## src/rtl/transmissor_paridade.sv

```systemverilog
// Serial parity transmitter: frames b1..b5 plus parity bit bp as start/data/parity/stop on tx.
// Define PARIDADE_IMPAR_EN for odd parity; the default build uses even parity.
module transmissor_paridade #(
  parameter int unsigned CLKS_PER_BIT = 1
) (
  input  logic clk,
  input  logic rst,
  input  logic start,
  input  logic b1,
  input  logic b2,
  input  logic b3,
  input  logic b4,
  input  logic b5,
  output logic tx,
  output logic busy,
  output logic done,
  output logic p_b1,
  output logic p_b2,
  output logic p_b3,
  output logic p_b4,
  output logic p_b5,
  output logic p_bp
);

  localparam int unsigned CW = $clog2(CLKS_PER_BIT + 1);
  localparam logic [CW-1:0] RELOAD = CW'(CLKS_PER_BIT - 1);
  localparam logic [CW-1:0] ONE    = CW'(1);

  typedef enum logic [2:0] {
    IDLE,
    START,
    DATA,
    PARITY,
    STOP
  } state_t;

  state_t        state;
  logic [CW-1:0] cnt;
  logic [2:0]    idx;
  logic [4:0]    shreg;
  logic          par_in;
  logic          bit_end;

  always_comb begin
`ifdef PARIDADE_IMPAR_EN
    par_in = ~(b1 ^ b2 ^ b3 ^ b4 ^ b5);
`else
    par_in = b1 ^ b2 ^ b3 ^ b4 ^ b5;
`endif
    bit_end = (cnt == '0);
  end

  // NOTE: all state and outputs use non-blocking assignments so every register
  // samples pre-edge values; blocking here would chain updates within one edge.
  always_ff @(posedge clk) begin
    if (rst) begin
      state <= IDLE;
      tx    <= 1'b1;
      busy  <= 1'b0;
      done  <= 1'b0;
      cnt   <= '0;
      idx   <= '0;
      shreg <= '0;
      p_b1  <= 1'b0;
      p_b2  <= 1'b0;
      p_b3  <= 1'b0;
      p_b4  <= 1'b0;
      p_b5  <= 1'b0;
      p_bp  <= 1'b0;
    end else begin
      done <= 1'b0;
      case (state)
        IDLE: begin
          if (start) begin
            state <= START;
            tx    <= 1'b0;
            busy  <= 1'b1;
            cnt   <= RELOAD;
            idx   <= '0;
            shreg <= {b5, b4, b3, b2, b1};
            p_b1  <= b1;
            p_b2  <= b2;
            p_b3  <= b3;
            p_b4  <= b4;
            p_b5  <= b5;
            p_bp  <= par_in;
          end
        end
        START: begin
          if (bit_end) begin
            state <= DATA;
            tx    <= shreg[0];
            shreg <= shreg >> 1;
            cnt   <= RELOAD;
            idx   <= '0;
          end else begin
            cnt <= cnt - ONE;
          end
        end
        DATA: begin
          if (bit_end) begin
            cnt <= RELOAD;
            if (idx == 3'd4) begin
              state <= PARITY;
              tx    <= p_bp;
            end else begin
              idx   <= idx + 3'd1;
              tx    <= shreg[0];
              shreg <= shreg >> 1;
            end
          end else begin
            cnt <= cnt - ONE;
          end
        end
        PARITY: begin
          if (bit_end) begin
            state <= STOP;
            tx    <= 1'b1;
            cnt   <= RELOAD;
            // done is registered, so it must be raised one edge ahead of the last stop cycle
            done  <= (CLKS_PER_BIT == 1);
          end else begin
            cnt <= cnt - ONE;
          end
        end
        STOP: begin
          if (bit_end) begin
            state <= IDLE;
            busy  <= 1'b0;
          end else begin
            cnt  <= cnt - ONE;
            done <= (cnt == ONE);
          end
        end
        default: begin
          state <= IDLE;
          tx    <= 1'b1;
          busy  <= 1'b0;
        end
      endcase
    end
  end

endmodule

```

## config.mk

```make
export PLATFORM = ihp-sg13g2
export DESIGN_NAME = transmissor_paridade
export DESIGN_NICKNAME = d
export VERILOG_FILES = /design/src/rtl/transmissor_paridade.sv
export SDC_FILE = /design/constraint.sdc
export NUM_CORES = 1
export LEC_CHECK = 0
export BUFFER_PORTS_ARGS = -buffer_cell sg13g2_buf_4
export CAP_MARGIN = 20
export CORE_MARGIN = 20
export CORE_UTILIZATION = 40
export DETAILED_ROUTE_END_ITERATION = 7
export HOLD_SLACK_MARGIN = 0.02
export PLACE_DENSITY = 0.62
export SLEW_MARGIN = 20
export SYNTH_ARGS = -nofsm -noshare
export SYNTH_HDL_FRONTEND = slang
export SYNTH_SLANG_ARGS = --single-unit
```

## constraint.sdc

```tcl
create_clock -name clk -period 1 [get_ports clk]
set_input_delay 0.15 -clock clk [delete_from_list [all_inputs] [get_ports clk]]
set_output_delay 0.15 -clock clk [all_outputs]
set_load 0.1 [all_outputs]
```

# Yosys cells after proc, flatten, opt, wreduce, memory -nomap -nowiden
# Cells that the tools add are included.
[word_totals]
register_bits = 21
word_cells = 74
[op_classes]
add_sub_neg = 2
eq_ne = 12
muxes = 30
bitwise = 6
n_reduce_logical = 11
[op_table]
columns = ["op", "count"]
rows = [
  ["two-way mux 3 bit", 9],
  ["two-way mux 5 bit", 4],
  ["case mux 3 bit (5 select lines)", 1],
  ["case mux 5 bit (3 select lines)", 1],
  ["!= test 2 bit, second input constant", 7],
  ["two-way mux 1 bit", 10],
  ["AND reduction 5 bit", 2],
  ["case mux 3 bit (3 select lines)", 1],
  ["equality test 3 x 2 -> 1 bit, second input constant", 2],
  ["equality test 3 bit, second input constant", 2],
  ["AND reduction 6 bit", 1],
  ["nonzero test 3 bit", 2],
  ["case mux 1 bit (5 select lines)", 1],
  ["case mux 1 bit (2 select lines)", 2],
  ["AND reduction 2 bit", 2],
  ["OR reduction 4 bit", 1],
  ["XOR 1 bit", 4],
  ["adder 3 x 1 -> 3 bit, second input constant", 1],
  ["equality test 3 x 1 -> 1 bit, second input constant", 1],
  ["zero test 3 bit", 1],
  ["case mux 1 bit (3 select lines)", 1],
  ["AND reduction 3 bit", 1],
  ["OR reduction 3 bit", 1],
  ["inverter 1 bit", 2],
  ["subtractor 1 bit, second input constant", 1],
]

# Longest topological paths before layout
# Gate-level depths: netlist (run 1).
[depth]
depth_word = 4
mapped_depth = 6
mapped_depth_nobuf = 4

# Worst setup path after synthesis (run 1)
# OpenSTA, ideal clock, no wires.
[synth_path]
path_kind = "flip-flop to flip-flop"
startpoint = "reg state[1]"
endpoint = "reg shreg[0]"
setup_time_ns = 0.138
arrival_time_ns = 0.777
slack_ns = 0.084
path_stages_with_launch = 6
synth_period_minus_slack_ns = 0.916
cell_sequence = "dfrbpq_1 -> buf_16 -> xnor2_1 -> or2_2 -> a21oi_1 -> a221oi_1"
[synth_via]
elab_chain_len = 3
[synth_rtl]
columns = ["item", "line", "text"]
rows = [
  ["start, declared", "37", "state_t state;"],
  ["start signal, assigned", "57", "state <= IDLE;"],
  ["start signal, assigned", "75", "state <= START;"],
  ["start signal, assigned", "91", "state <= DATA;"],
  ["equality test 3 x 2 -> 1 bit, or another cell as far along", "72", "case (state)"],
  ["!= test 2 bit (no line) or nonzero test 3 bit (tied branches)", "n/a", ""],
  ["AND reduction 5 bit (no line)", "n/a", ""],
  ["end signal, assigned", "80", "shreg <= {b5, b4, b3, b2, b1};"],
  ["end signal, assigned", "93", "shreg <= shreg >> 1;"],
  ["end signal, assigned", "109", "shreg <= shreg >> 1;"],
  ["end, declared", "40", "logic [4:0] shreg;"],
]
# Parallel ways exist; a longest one is shown, timed or not.
# A chain may end at the register's enable or synchronous reset.

# Worst setup path after layout (run 1)
[layout_path]
startpoint = "reg state[1]"
endpoint = "reg p_b5"
[layout_via]
elab_chain_len = 2
[layout_rtl]
columns = ["item", "line", "text"]
rows = [
  ["zero test 3 bit", "72", ""],
  ["AND reduction 2 bit (no line)", "n/a", ""],
  ["end signal, assigned", "68", "p_b5 <= 1'b0;"],
  ["end signal, assigned", "85", "p_b5 <= b5;"],
  ["end, declared", "21", "output logic p_b5,"],
]
# Every way passes these cells.

==> summary.txt, run 1 <==
Outcome
  – Status: complete, no violations

GRT
  – Antenna violations before repair: 0
  – Largest net degree at the start of global routing: 8
  – GRT Total Usage: 4.137%
  – First-pass GRT wire length: 5536 microns
  – Grt ovf: 0
  – Vias in the first global route: 929

Placement
  – Detail Placement HPWL: 2558 microns
  – DP Cell Count: 162
  – Port Buffers: 16
  – Worst slack, placed: 0.05724 ns
  – Routability-driven placement congestion ratio: 0.4744

Worst setup path
  – Cells along the critical path: nor2b_1 > and2_2 > nand2_1 > a21oi_1
  – Worst setup EP type: flip-flop
  – Crit-path max FO: 7
  – Critical path's slowest cell: dfrbpq_2
  – Critical Path RT: around 1.1 ns
  – R2R Setup Slk: 0.11 ns
  – Critical setup path kind: flip-flop to flip-flop
  – CP arrival: 0.95 ns
  – CP max stage delay: 0.22 ns
  – CP Launch Type: flip-flop

Routing
  – Post-DRT Antenna Nets: 0
  – Vias: 872
  – Via density: 5.160
  – Wire per inst: 19.18 microns
  – DRT Wirelength: about 3200 microns
  – Initial DRC count: 61
  – DRC errors left: 0
  – Detailed Routing Iterations Pass 1: 4

Layout
  – Finished Layout Cells: 169
  – Antenna fix cells: 0
  – Nets: 179
  – Flip-flop and latch area: just under 0.001 sq mm
  – Area grow syn2layout: 24.06%
  – Footprint of the multi-input gates: 863.7 sq um
  – Fillers: 255
  – Share of layout cells above drive strength 1: 18.93%

Clock network
  – Clk root buf: buf_4
  – Clk sinks: 20
  – CTS Buffer Depth: 2
  – CTS H-tree lvls: 2
  – CTS buffer count: 5
  – Worst-skew pair later-pin latency: 0.19 ns
  – Clk slew on worst S/H paths: approximately 0.04 ns
  – CTS tree: built

STA
  – Slew Limit Fails: 0
  – Setup TNS: 0 ns
  – Final Hold Viols: 0
  – Worst hold slack: approximately 0.12 ns
  – Worst Skew: 0.002792 ns
  – Final period utilization: 88.92%
  – RSZ-0062 raised after global routing: no
  – Worst slew pin tran: 0.2073 ns
  – Final setup fails: 0
  – Final worst setup slack: 0.1108 ns
  – Peak Freq: 1125 MHz
  – Max-fanout violation count: 0
  – Final min period: about 0.9 ns
  – Max_slew headroom: 91.73%

Synth
  – Synth top cells by count: dfrbpq_1, nand2_1, a21oi_1, nor3_1, inv_1
  – Post-Syn Area per Cell: ~17 sq um
  – Top cells by area, synth: dfrbpq_1, a21oi_1, nand2_1
  – Post-synth top area share: 49.77%
  – Most frequent cell after synthesis: dfrbpq_1
  – Ys Warns: 1
  – Post-synth top flop: dfrbpq_1
  – Unique masters post-synth: 29
  – Synth area leader: dfrbpq_1
  – Synthesized flop and latch total: 20
  – Netlist Area Pre-Place: just under 0.002 sq mm
  – Register area share after synthesis: 49.77%
  – Post-Syn Instances: 119

Floorplanning
  – IO Count: 17
  – Core area: roughly 0.0045 sq mm
  – Initial core utilization: 44.02%
  – Tapcell Cnt: 0
  – Die area: 0.01213 sq mm
  – Rows: 17
  – Die span in y: 110.2 microns
  – Die width: 110.2 microns

Power and ir drop
  – Pwr/cell area: 777.1 mW/mm^2
  – Comb pwr share: 18.3%
  – Sequential share of power: roughly 63%
  – Max VDD drop: 0.01275 V
  – Internal Power: approximately 1.5 mW
  – Net Sw Power: 0.4231 mW
  – Clk pwr share: 18.7%
  – Sw Ratio: ~22%
  – Leak: 139.1 nW

Worst hold path
  – Hold/Removal Path Class: input pin to flip-flop

Flow run
  – MaxCap Viol Count: 0
==> metrics by stage <==
step	area, sq um	power (mW)	util [%]
floorplan	2107	1.463	-
global placement	2342	1.549	52.37
detailed placement	2342	1.552	52.37
CTS	2415	1.913	54.00
global route	2442	1.983	54.60
finish	2442	1.898	54.60
==> worst max-delay path: cells and delay by family (launching register included) <==
kind / cells / cell delay [ns]
simple gates: 3 / 0.46
flops: 1 / 0.22
compound gates: 1 / 0.08
==> cell usage in the layout, fill, tap and decap left out, types with 3 or more instances in the layout <==
cell type	count
buf_4	21
tiehi	20
dfrbpq_1	18
nand2_1	15
a21oi_1	15
buf_1	13
nor3_1	7
inv_1	6
nor2_1	5
o21ai_1	5
a221oi_1	5
xnor2_1	4
nand2b_1	4
or2_1	3
a21o_1	3
nand3_1	3
==> worst paths after layout <==
kind                                            start                end  depth (start not counted)
worst max register to register  state[1]$_SDFFE_PP0P_  p_b5$_SDFFE_PP0P_                          4
worst min register to register      p_b4$_SDFFE_PP0P_  p_b4$_SDFFE_PP0P_                          2
worst min-delay path                              rst    done$_SDFF_PP0_                          2
worst max-delay path            state[1]$_SDFFE_PP0P_  p_b5$_SDFFE_PP0P_                          4
==> logic make-up (layout without fill, tap and decap cells) <==
family	after synthesis	count (layout)	share of synthesized area, %
and+or+nand+nor	52	52	23.23
other	1	20	0.3687
buffers and inverters	11	42	6.267
muxes	2	2	1.843
DFF	20	20	49.77
AOI/OAI and AO/OA	28	28	14.84
xor gates and xnor gates	5	5	3.687
==> flip-flops by register name, summed over array words and instances (netlist names) <==
signal  count
p_b4        1
p_b2        1
p_b5        1
tx          1
p_b1        1
shreg       5
p_bp        1
p_b3        1
busy        1
state       3
idx         3
done        1
==> power by group through the flow <==
stage                     clock [mW]  sequential (mW)  combinational (mW)
after global placement             0             1.20               0.345
after detailed placement           0             1.21               0.347
after floorplan                    0             1.29               0.169
after CTS                      0.373             1.19               0.348
after global routing           0.401             1.20               0.382
final                          0.356             1.19               0.348
==> metal layers <==
layer	wire length [microns]	GRT usage [%]
Metal5	0	0
Metal4	47	0
Metal3	1368	6.325
Metal2	1826	10.80
==> repair_timing <==
action	CTS	global route
hold buffers	0	0
gates resized for setup	0	6
setup buffers	0	2
setup endpoints to repair	0	11
==> final cells by class <==
class / count / share of cell area [%]
timing repair buffer: 31 / 14.12
inverter: 6 / 1.337
multi-input combinational: 87 / 35.36
tie: 20 / 5.944
clock buffer: 5 / 2.972
sequential: 20 / 40.27
No activity file was read; power rests on OpenSTA's default activity.
==> run 2, diff against run 1 <==
--- a/config.mk
+++ b/config.mk
@@ -11,6 +11,7 @@
 export CORE_UTILIZATION = 40
 export DETAILED_ROUTE_END_ITERATION = 7
 export HOLD_SLACK_MARGIN = 0.02
+export MAX_ROUTING_LAYER = Metal4
 export PLACE_DENSITY = 0.62
 export SLEW_MARGIN = 20
 export SYNTH_ARGS = -nofsm -noshare
==> run 2 against run 1 <==
  * Non-clock buffer count is the same
  * Clock skew is essentially flat
  * Global-route usage grew 1.6 points
  * Total power is essentially flat
  * Fmax is essentially flat
  * Setup slack is essentially flat
  * Register-to-register slack is essentially flat
  * Via count grew 1.0%
  * Critical path type unchanged
  * Critical endpoint is now shreg[3]$_SDFFE_PP0P_
  * Largest cell class unchanged
  * Largest power group unchanged
  * Highest routed layer unchanged
==> summary.txt, run 2 (synthesized netlist as in run 1, its figures left out) <==
STA
  – Max_slew headroom: 91.70% (about the same)
  – Peak Freq: 1125 MHz (about the same)
  – Final Hold Viols: 0 (unchanged)
  – Slew Limit Fails: 0 (unchanged)
  – RSZ-0062 raised after global routing: no
  – Worst Skew: 0.002691 ns (-0.0001009 ns)
  – Worst slew pin tran: 0.2081 ns (+0.0007505 ns)
  – Setup TNS: 0 ns (unchanged)
  – Final setup fails: 0 (unchanged)
  – Final min period: 0.8892 ns (-0.00001200 ns)
  – Final period utilization: 88.92% (about the same)
  – Max-fanout violation count: 0 (unchanged)

Routing
  – Wire per inst: 19.17 microns (about the same)
  – Routed wl Metal4: 43 microns (-8.5%)
  – Detailed Routing Iterations Pass 1: 4 (unchanged)
  – Initial DRC count: 61 (unchanged)
  – Via density: 5.213 (+1.0%)
  – Vias: 881 (+1.0%)
  – DRT Wirelength: 3239 microns (about the same)
  – Metal3 WL post-DR: 1365 microns (-0.22%)
  – Wl on Metal2: 1830 microns (+0.22%)
  – Post-DRT Antenna Nets: 0 (unchanged)
  – DRC errors left: 0 (unchanged)

Clock network
  – CTS buffer count: 5 (unchanged)
  – Clk slew on worst S/H paths: 0.04 ns (about the same)
  – Clk sinks: 20 (unchanged)
  – Clk root buf: buf_4
  – CTS Hold Buffers Added: 0 (unchanged)
  – Worst-skew pair later-pin latency: 0.19 ns (about the same)
  – CTS tree: built
  – CTS Buffer Depth: 2 (unchanged)
  – CTS H-tree lvls: 2 (unchanged)

Layout
  – Commonest cells after routing, fill and taps aside: buf_4, tiehi, dfrbpq_1
  – Share of layout cells above drive strength 1: 18.93% (unchanged)
  – Largest registers: shreg x5, idx x3, state x3
  – Area grow syn2layout: 24.06% (unchanged)
  – Fillers: 255 (unchanged)
  – Commonest non-fill, non-tap cell in the layout: buf_4
  – Fin util: 54.60% (unchanged)
  – Finished Layout Cells: 169 (unchanged)
  – Nets: 179 (unchanged)
  – Antenna fix cells: 0 (unchanged)
  – Max reg flops: 5 (unchanged)
  – Largest Register: shreg

Worst setup path
  – CP max stage delay: 0.22 ns (about the same)
  – Critical path's slowest cell: dfrbpq_2
  – CP Launch Type: flip-flop
  – Worst setup EP type: flip-flop
  – Critical Path RT: 1.05 ns (about the same)
  – CP top delay family: flip-flops
  – Critical path buffers and inverters: 1 (+1)
  – Critical setup path kind: flip-flop to flip-flop
  – Cells along the critical path: xnor2_1 > buf_1 > nor3_1 > a21oi_1 > a221oi_1
  – CP arrival: 0.93 ns (-0.02 ns)
  – Crit-path max FO: 7 (unchanged)

Placement
  – DP Cell Count: 162 (unchanged)
  – Routability-driven placement congestion ratio: 0.5821 (+23%)
  – Detail Placement HPWL: 2558 microns (unchanged)
  – Port Buffers: 16 (unchanged)

Power and ir drop
  – Clk pwr share: 18.7% (about the same)
  – Comb pwr share: 18.4% (about the same)
  – Sw Ratio: 22.30% (about the same)
  – Pwr/cell area: 777.2 mW/mm^2 (about the same)
  – Net Sw Power: 0.4233 mW (about the same)
  – Sequential share of power: 62.9% (about the same)
  – Max VDD drop: 0.01276 V (about the same)
  – Internal Power: 1.475 mW (about the same)
  – Leak: 139.1 nW (unchanged)

GRT
  – Layer with the highest usage: Metal2
  – Antenna violations before repair: 0 (unchanged)
  – GRT Metal4 Usage: 0% (unchanged)
  – First-pass GRT wire length: 5558 microns (+0.40%)
  – Grt ovf: 0 (unchanged)
  – Largest net degree at the start of global routing: 8 (unchanged)
  – Metal3 Usage GRT: 6.355% (+0.029 points)
  – Metal2 Use GR: 10.72% (-0.079 points)
  – GRT Total Usage: 5.759% (+1.6 points)
  – Vias in the first global route: 935 (+0.65%)

Floorplanning
  – IO Count: 17 (unchanged)
  – Die span in y: 110.2 microns (unchanged)
  – Tapcell Cnt: 0 (unchanged)
  – Die width: 110.2 microns (unchanged)
  – Initial core utilization: 44.02% (unchanged)
  – Rows: 17 (unchanged)
  – Core area: 0.004473 sq mm (unchanged)
  – Die area: 0.01213 sq mm (unchanged)

Worst hold path
  – Hold/Removal Path Class: input pin to flip-flop

Outcome
  – Status: complete, no violations

Flow run
  – MaxCap Viol Count: 0 (unchanged)
-- run 2: cell counts in the layout (fill, tap and decap cells not counted) --
No cell type changed its count.
-- run 2: per-layer routing --
| metal | vias to the layer above | part of all wire, % |
|---|---|---|
| Metal5 | - | 0 |
| Metal4 | 0 | 1.3 |
| Metal3 | 6 | 42 |
| Metal2 | 369 | 56 |
| Metal1 | 506 | - |
-- run 2: final timing paths --
kind	from	depth (start not counted)	end	slack [ns]
setup / recovery	state[1]$_SDFFE_PP0P_	5	shreg[3]$_SDFFE_PP0P_	0.11
hold / removal	rst	2	done$_SDFF_PP0_	0.12
setup reg to reg	state[1]$_SDFFE_PP0P_	5	shreg[3]$_SDFFE_PP0P_	0.11
hold reg to reg	p_b4$_SDFFE_PP0P_	2	p_b4$_SDFFE_PP0P_	0.30
-- run 2: through the flow --
stage / power [mW] / worst slack, ns / cell area (sq um) / hold WS, ns
after floorplan: 1.463 / 0.08424 / 2107 / 0.2558
after detailed placement: 1.552 / 0.05724 / 2342 / 0.2943
after CTS: 1.913 / 0.04183 / 2415 / 0.1089
after global placement: 1.549 / 0.07044 / 2342 / 0.2899
after global routing: 1.981 / 0.01852 / 2442 / 0.1082
final: 1.898 / 0.1108 / 2442 / 0.1158
-- run 2: power groups by stage --
stage | sequential, mW | clock [mW] | combinational, mW
final | 1.19 | 0.355 | 0.348
after global routing | 1.20 | 0.400 | 0.382
after global placement | 1.20 | 0 | 0.345
after CTS | 1.19 | 0.373 | 0.348
after floorplan | 1.29 | 0 | 0.169
after detailed placement | 1.21 | 0 | 0.347
-- run 2: layout make-up --
class	count	area [sq um]	share of cell area (%)
timing repair buffer	31	344.7	14.12
multi-input combinational	87	863.7	35.36
clock buffer	5	72.58	2.972
tie	20	145.2	5.944
inverter	6	32.66	1.337
sequential	20	983.4	40.27
-- run 2: what timing repair did --
item / in CTS / in global routing
setup endpoints to repair: 0 / 11
setup buffers: 0 / 2
gates resized for setup: 0 / 6
==> run 3, diff against run 2 <==
==> constraint.sdc (replaced) <==
create_clock -name clk -period 1.1 [get_ports clk]
set_input_delay 0.165 -clock clk [delete_from_list [all_inputs] [get_ports clk]]
set_output_delay 0.165 -clock clk [all_outputs]
set_load 0.1 [all_outputs]
==> run 3 against run 2 <==
  * Register-to-register slack barely moved
  * Non-clock buffer count down 5
  * Die area unchanged
  * Clock skew barely moved
  * Critical endpoint unchanged
==> summary.txt, run 3 (synthesized netlist as in run 1, its figures left out) <==
STA
  – Setup TNS: 0 ns (unchanged)
  – Max_slew headroom: 90.73% (-0.97 points)
  – Final period utilization: 90.03% (+1.1 points)
  – Final setup fails: 0 (unchanged)
  – Slew Limit Fails: 0 (unchanged)
  – Final Hold Viols: 0 (unchanged)
  – RSZ-0062 raised after global routing: no
  – Max-fanout violation count: 0 (unchanged)
  – Worst slew pin tran: 0.2325 ns (+0.02440 ns)
  – Final min period: 0.9903 ns (+0.1011 ns)
  – Peak Freq: 1010 MHz (-10%)
  – Worst Skew: 0.002738 ns (+0.00004680 ns)

Worst setup path
  – CP Launch Type: flip-flop
  – Crit-path max FO: 7 (unchanged)
  – Worst setup EP type: flip-flop
  – Critical Path RT: 1.14 ns (+0.09 ns)
  – Critical setup path kind: flip-flop to flip-flop
  – CP arrival: 1.03 ns (+0.10 ns)

Floorplanning
  – Tapcell Cnt: 0 (unchanged)
  – Die span in y: 110.2 microns (unchanged)
  – Core area: 0.004473 sq mm (unchanged)
  – Rows: 17 (unchanged)
  – Initial core utilization: 44.02% (unchanged)
  – Die width: 110.2 microns (unchanged)
  – IO Count: 17 (unchanged)
  – Die area: 0.01213 sq mm (unchanged)

Clock network
  – CTS Hold Buffers Added: 0 (unchanged)
  – Clk root buf: buf_4
  – Worst-skew pair later-pin latency: 0.19 ns (about the same)
  – CTS tree: built
  – Clk slew on worst S/H paths: 0.04 ns (about the same)
  – Clk sinks: 20 (unchanged)
  – CTS H-tree lvls: 2 (unchanged)
  – CTS Buffer Depth: 2 (unchanged)
  – CTS buffer count: 5 (unchanged)

Placement
  – Routability-driven placement congestion ratio: 0.5810 (-0.19%)
  – Detail Placement HPWL: 2592 microns (+1.3%)
  – Port Buffers: 16 (unchanged)

Flow run
  – MaxCap Viol Count: 0 (unchanged)

Power and ir drop
  – Leak: 138.1 nW (-0.71%)
  – Pwr/cell area: 720.5 mW/mm^2 (-7.3%)
  – Net Sw Power: 0.3884 mW (-8.3%)
  – Sw Ratio: 22.51% (+0.21 points)
  – Max VDD drop: 0.004422 V (-65%)
  – Overall power: 1.726 mW (-9.1%)
  – Comb pwr share: 18.3% (about the same)
  – Sequential share of power: 62.9% (about the same)
  – Internal Power: 1.337 mW (-9.3%)
  – Clk pwr share: 18.8% (about the same)

Layout
  – Footprint of the multi-input gates: 858.2 sq um (-0.63%)
  – Area grow syn2layout: 21.66%
  – Max reg flops: 5 (unchanged)
  – Commonest cells after routing, fill and taps aside: buf_4, dfrbpq_1, tiehi
  – Nets: 174 (-2.8%)
  – Antenna fix cells: 0 (unchanged)
  – Fin util: 53.55% (-1.1 points)
  – Fillers: 270 (+5.9%)
  – Largest Register: shreg
  – Largest registers: shreg x5, idx x3, state x3
  – Commonest non-fill, non-tap cell in the layout: buf_4
  – Flip-flop and latch area: 979.8 sq um (-0.37%)
  – Share of layout cells above drive strength 1: 16.46% (-2.5 points)

GRT
  – Largest net degree at the start of global routing: 9 (+1)
  – First-pass GRT wire length: 5371 microns (-3.4%)
  – Antenna violations before repair: 0 (unchanged)
  – Grt ovf: 0 (unchanged)
  – GRT Total Usage: 5.665% (-0.094 points)
  – Vias in the first global route: 922 (-1.4%)

Routing
  – DRC errors left: 0 (unchanged)
  – DRT Wirelength: 3291 microns (+1.6%)
  – Initial DRC count: 46 (-25%)
  – Detailed Routing Iterations Pass 1: 4 (unchanged)
  – Wire per inst: 20.07 microns (+4.7%)
  – Vias: 903 (+2.5%)
  – Via density: 5.506 (+5.6%)
  – Post-DRT Antenna Nets: 0 (unchanged)

Worst hold path
  – Hold/Removal Path Class: input pin to flip-flop

Outcome
  – Status: complete, no violations
## run 3: final timing paths
kind | slack [ns] | start | cells after the start | endpoint
worst max-delay path | 0.11 | state[0]$_SDFFE_PP0P_ | 4 | shreg[3]$_SDFFE_PP0P_
worst min-delay path | 0.13 | rst | 2 | busy$_SDFFE_PP0P_
worst max register to register | 0.11 | state[0]$_SDFFE_PP0P_ | 4 | shreg[3]$_SDFFE_PP0P_
worst min register to register | 0.30 | p_b3$_SDFFE_PP0P_ | 2 | p_b3$_SDFFE_PP0P_
## run 3: area by class of cell
| cell class | instances | share of cell area [%] |
|---|---|---|
| Clock buffer | 5 | 3.030 |
| Sequential cell | 20 | 40.91 |
| Multi-Input combinational cell | 87 | 35.83 |
| Inverter | 6 | 1.364 |
| Timing Repair Buffer | 26 | 12.80 |
| Tie cell | 20 | 6.061 |
## run 3: power groups by stage
stage / clock [mW] / sequential (mW) / combinational (mW)
2_1_floorplan: 0 / 1.18 / 0.153
3_3_place_gp: 0 / 1.09 / 0.306
3_5_place_dp: 0 / 1.10 / 0.309
4_1_cts: 0.340 / 1.08 / 0.311
5_1_grt: 0.363 / 1.09 / 0.344
6_report: 0.325 / 1.08 / 0.316
## run 3: worst max-delay path: stages, from the launching register on
cell and delay, ns:
dfrbpq_1 0.26, xnor2_1 0.20, or2_2 0.16, a21oi_1 0.07, a221oi_1 0.16
## run 3: repair_timing
action                                 4_1_cts  5_1_grt
endpoints found under the hold margin        0        0
setup endpoints to repair                    0        2
setup buffers                                0        3
gates resized for setup                      0        0
## run 3: per-layer routing
metal / track usage, % / wire length [microns] / vias up
Metal5: - / 0 / -
Metal4: 0 / 39 / 0
Metal3: 6.061 / 1408 / 10
Metal2: 10.80 / 1844 / 392
Metal1: - / - / 501
## run 3: metrics by stage
step	cell area, sq um	setup slack [ns]	instances	hold WS (ns)
CTS	2373	0.05358	161	0.1204
detailed placement	2301	0.07233	156	0.2953
finish	2395	0.1097	164	0.1302
floorplan	2107	0.1842	138	0.2708
global route	2395	0.01599	164	0.1188
global placement	2301	0.1436	156	0.2904
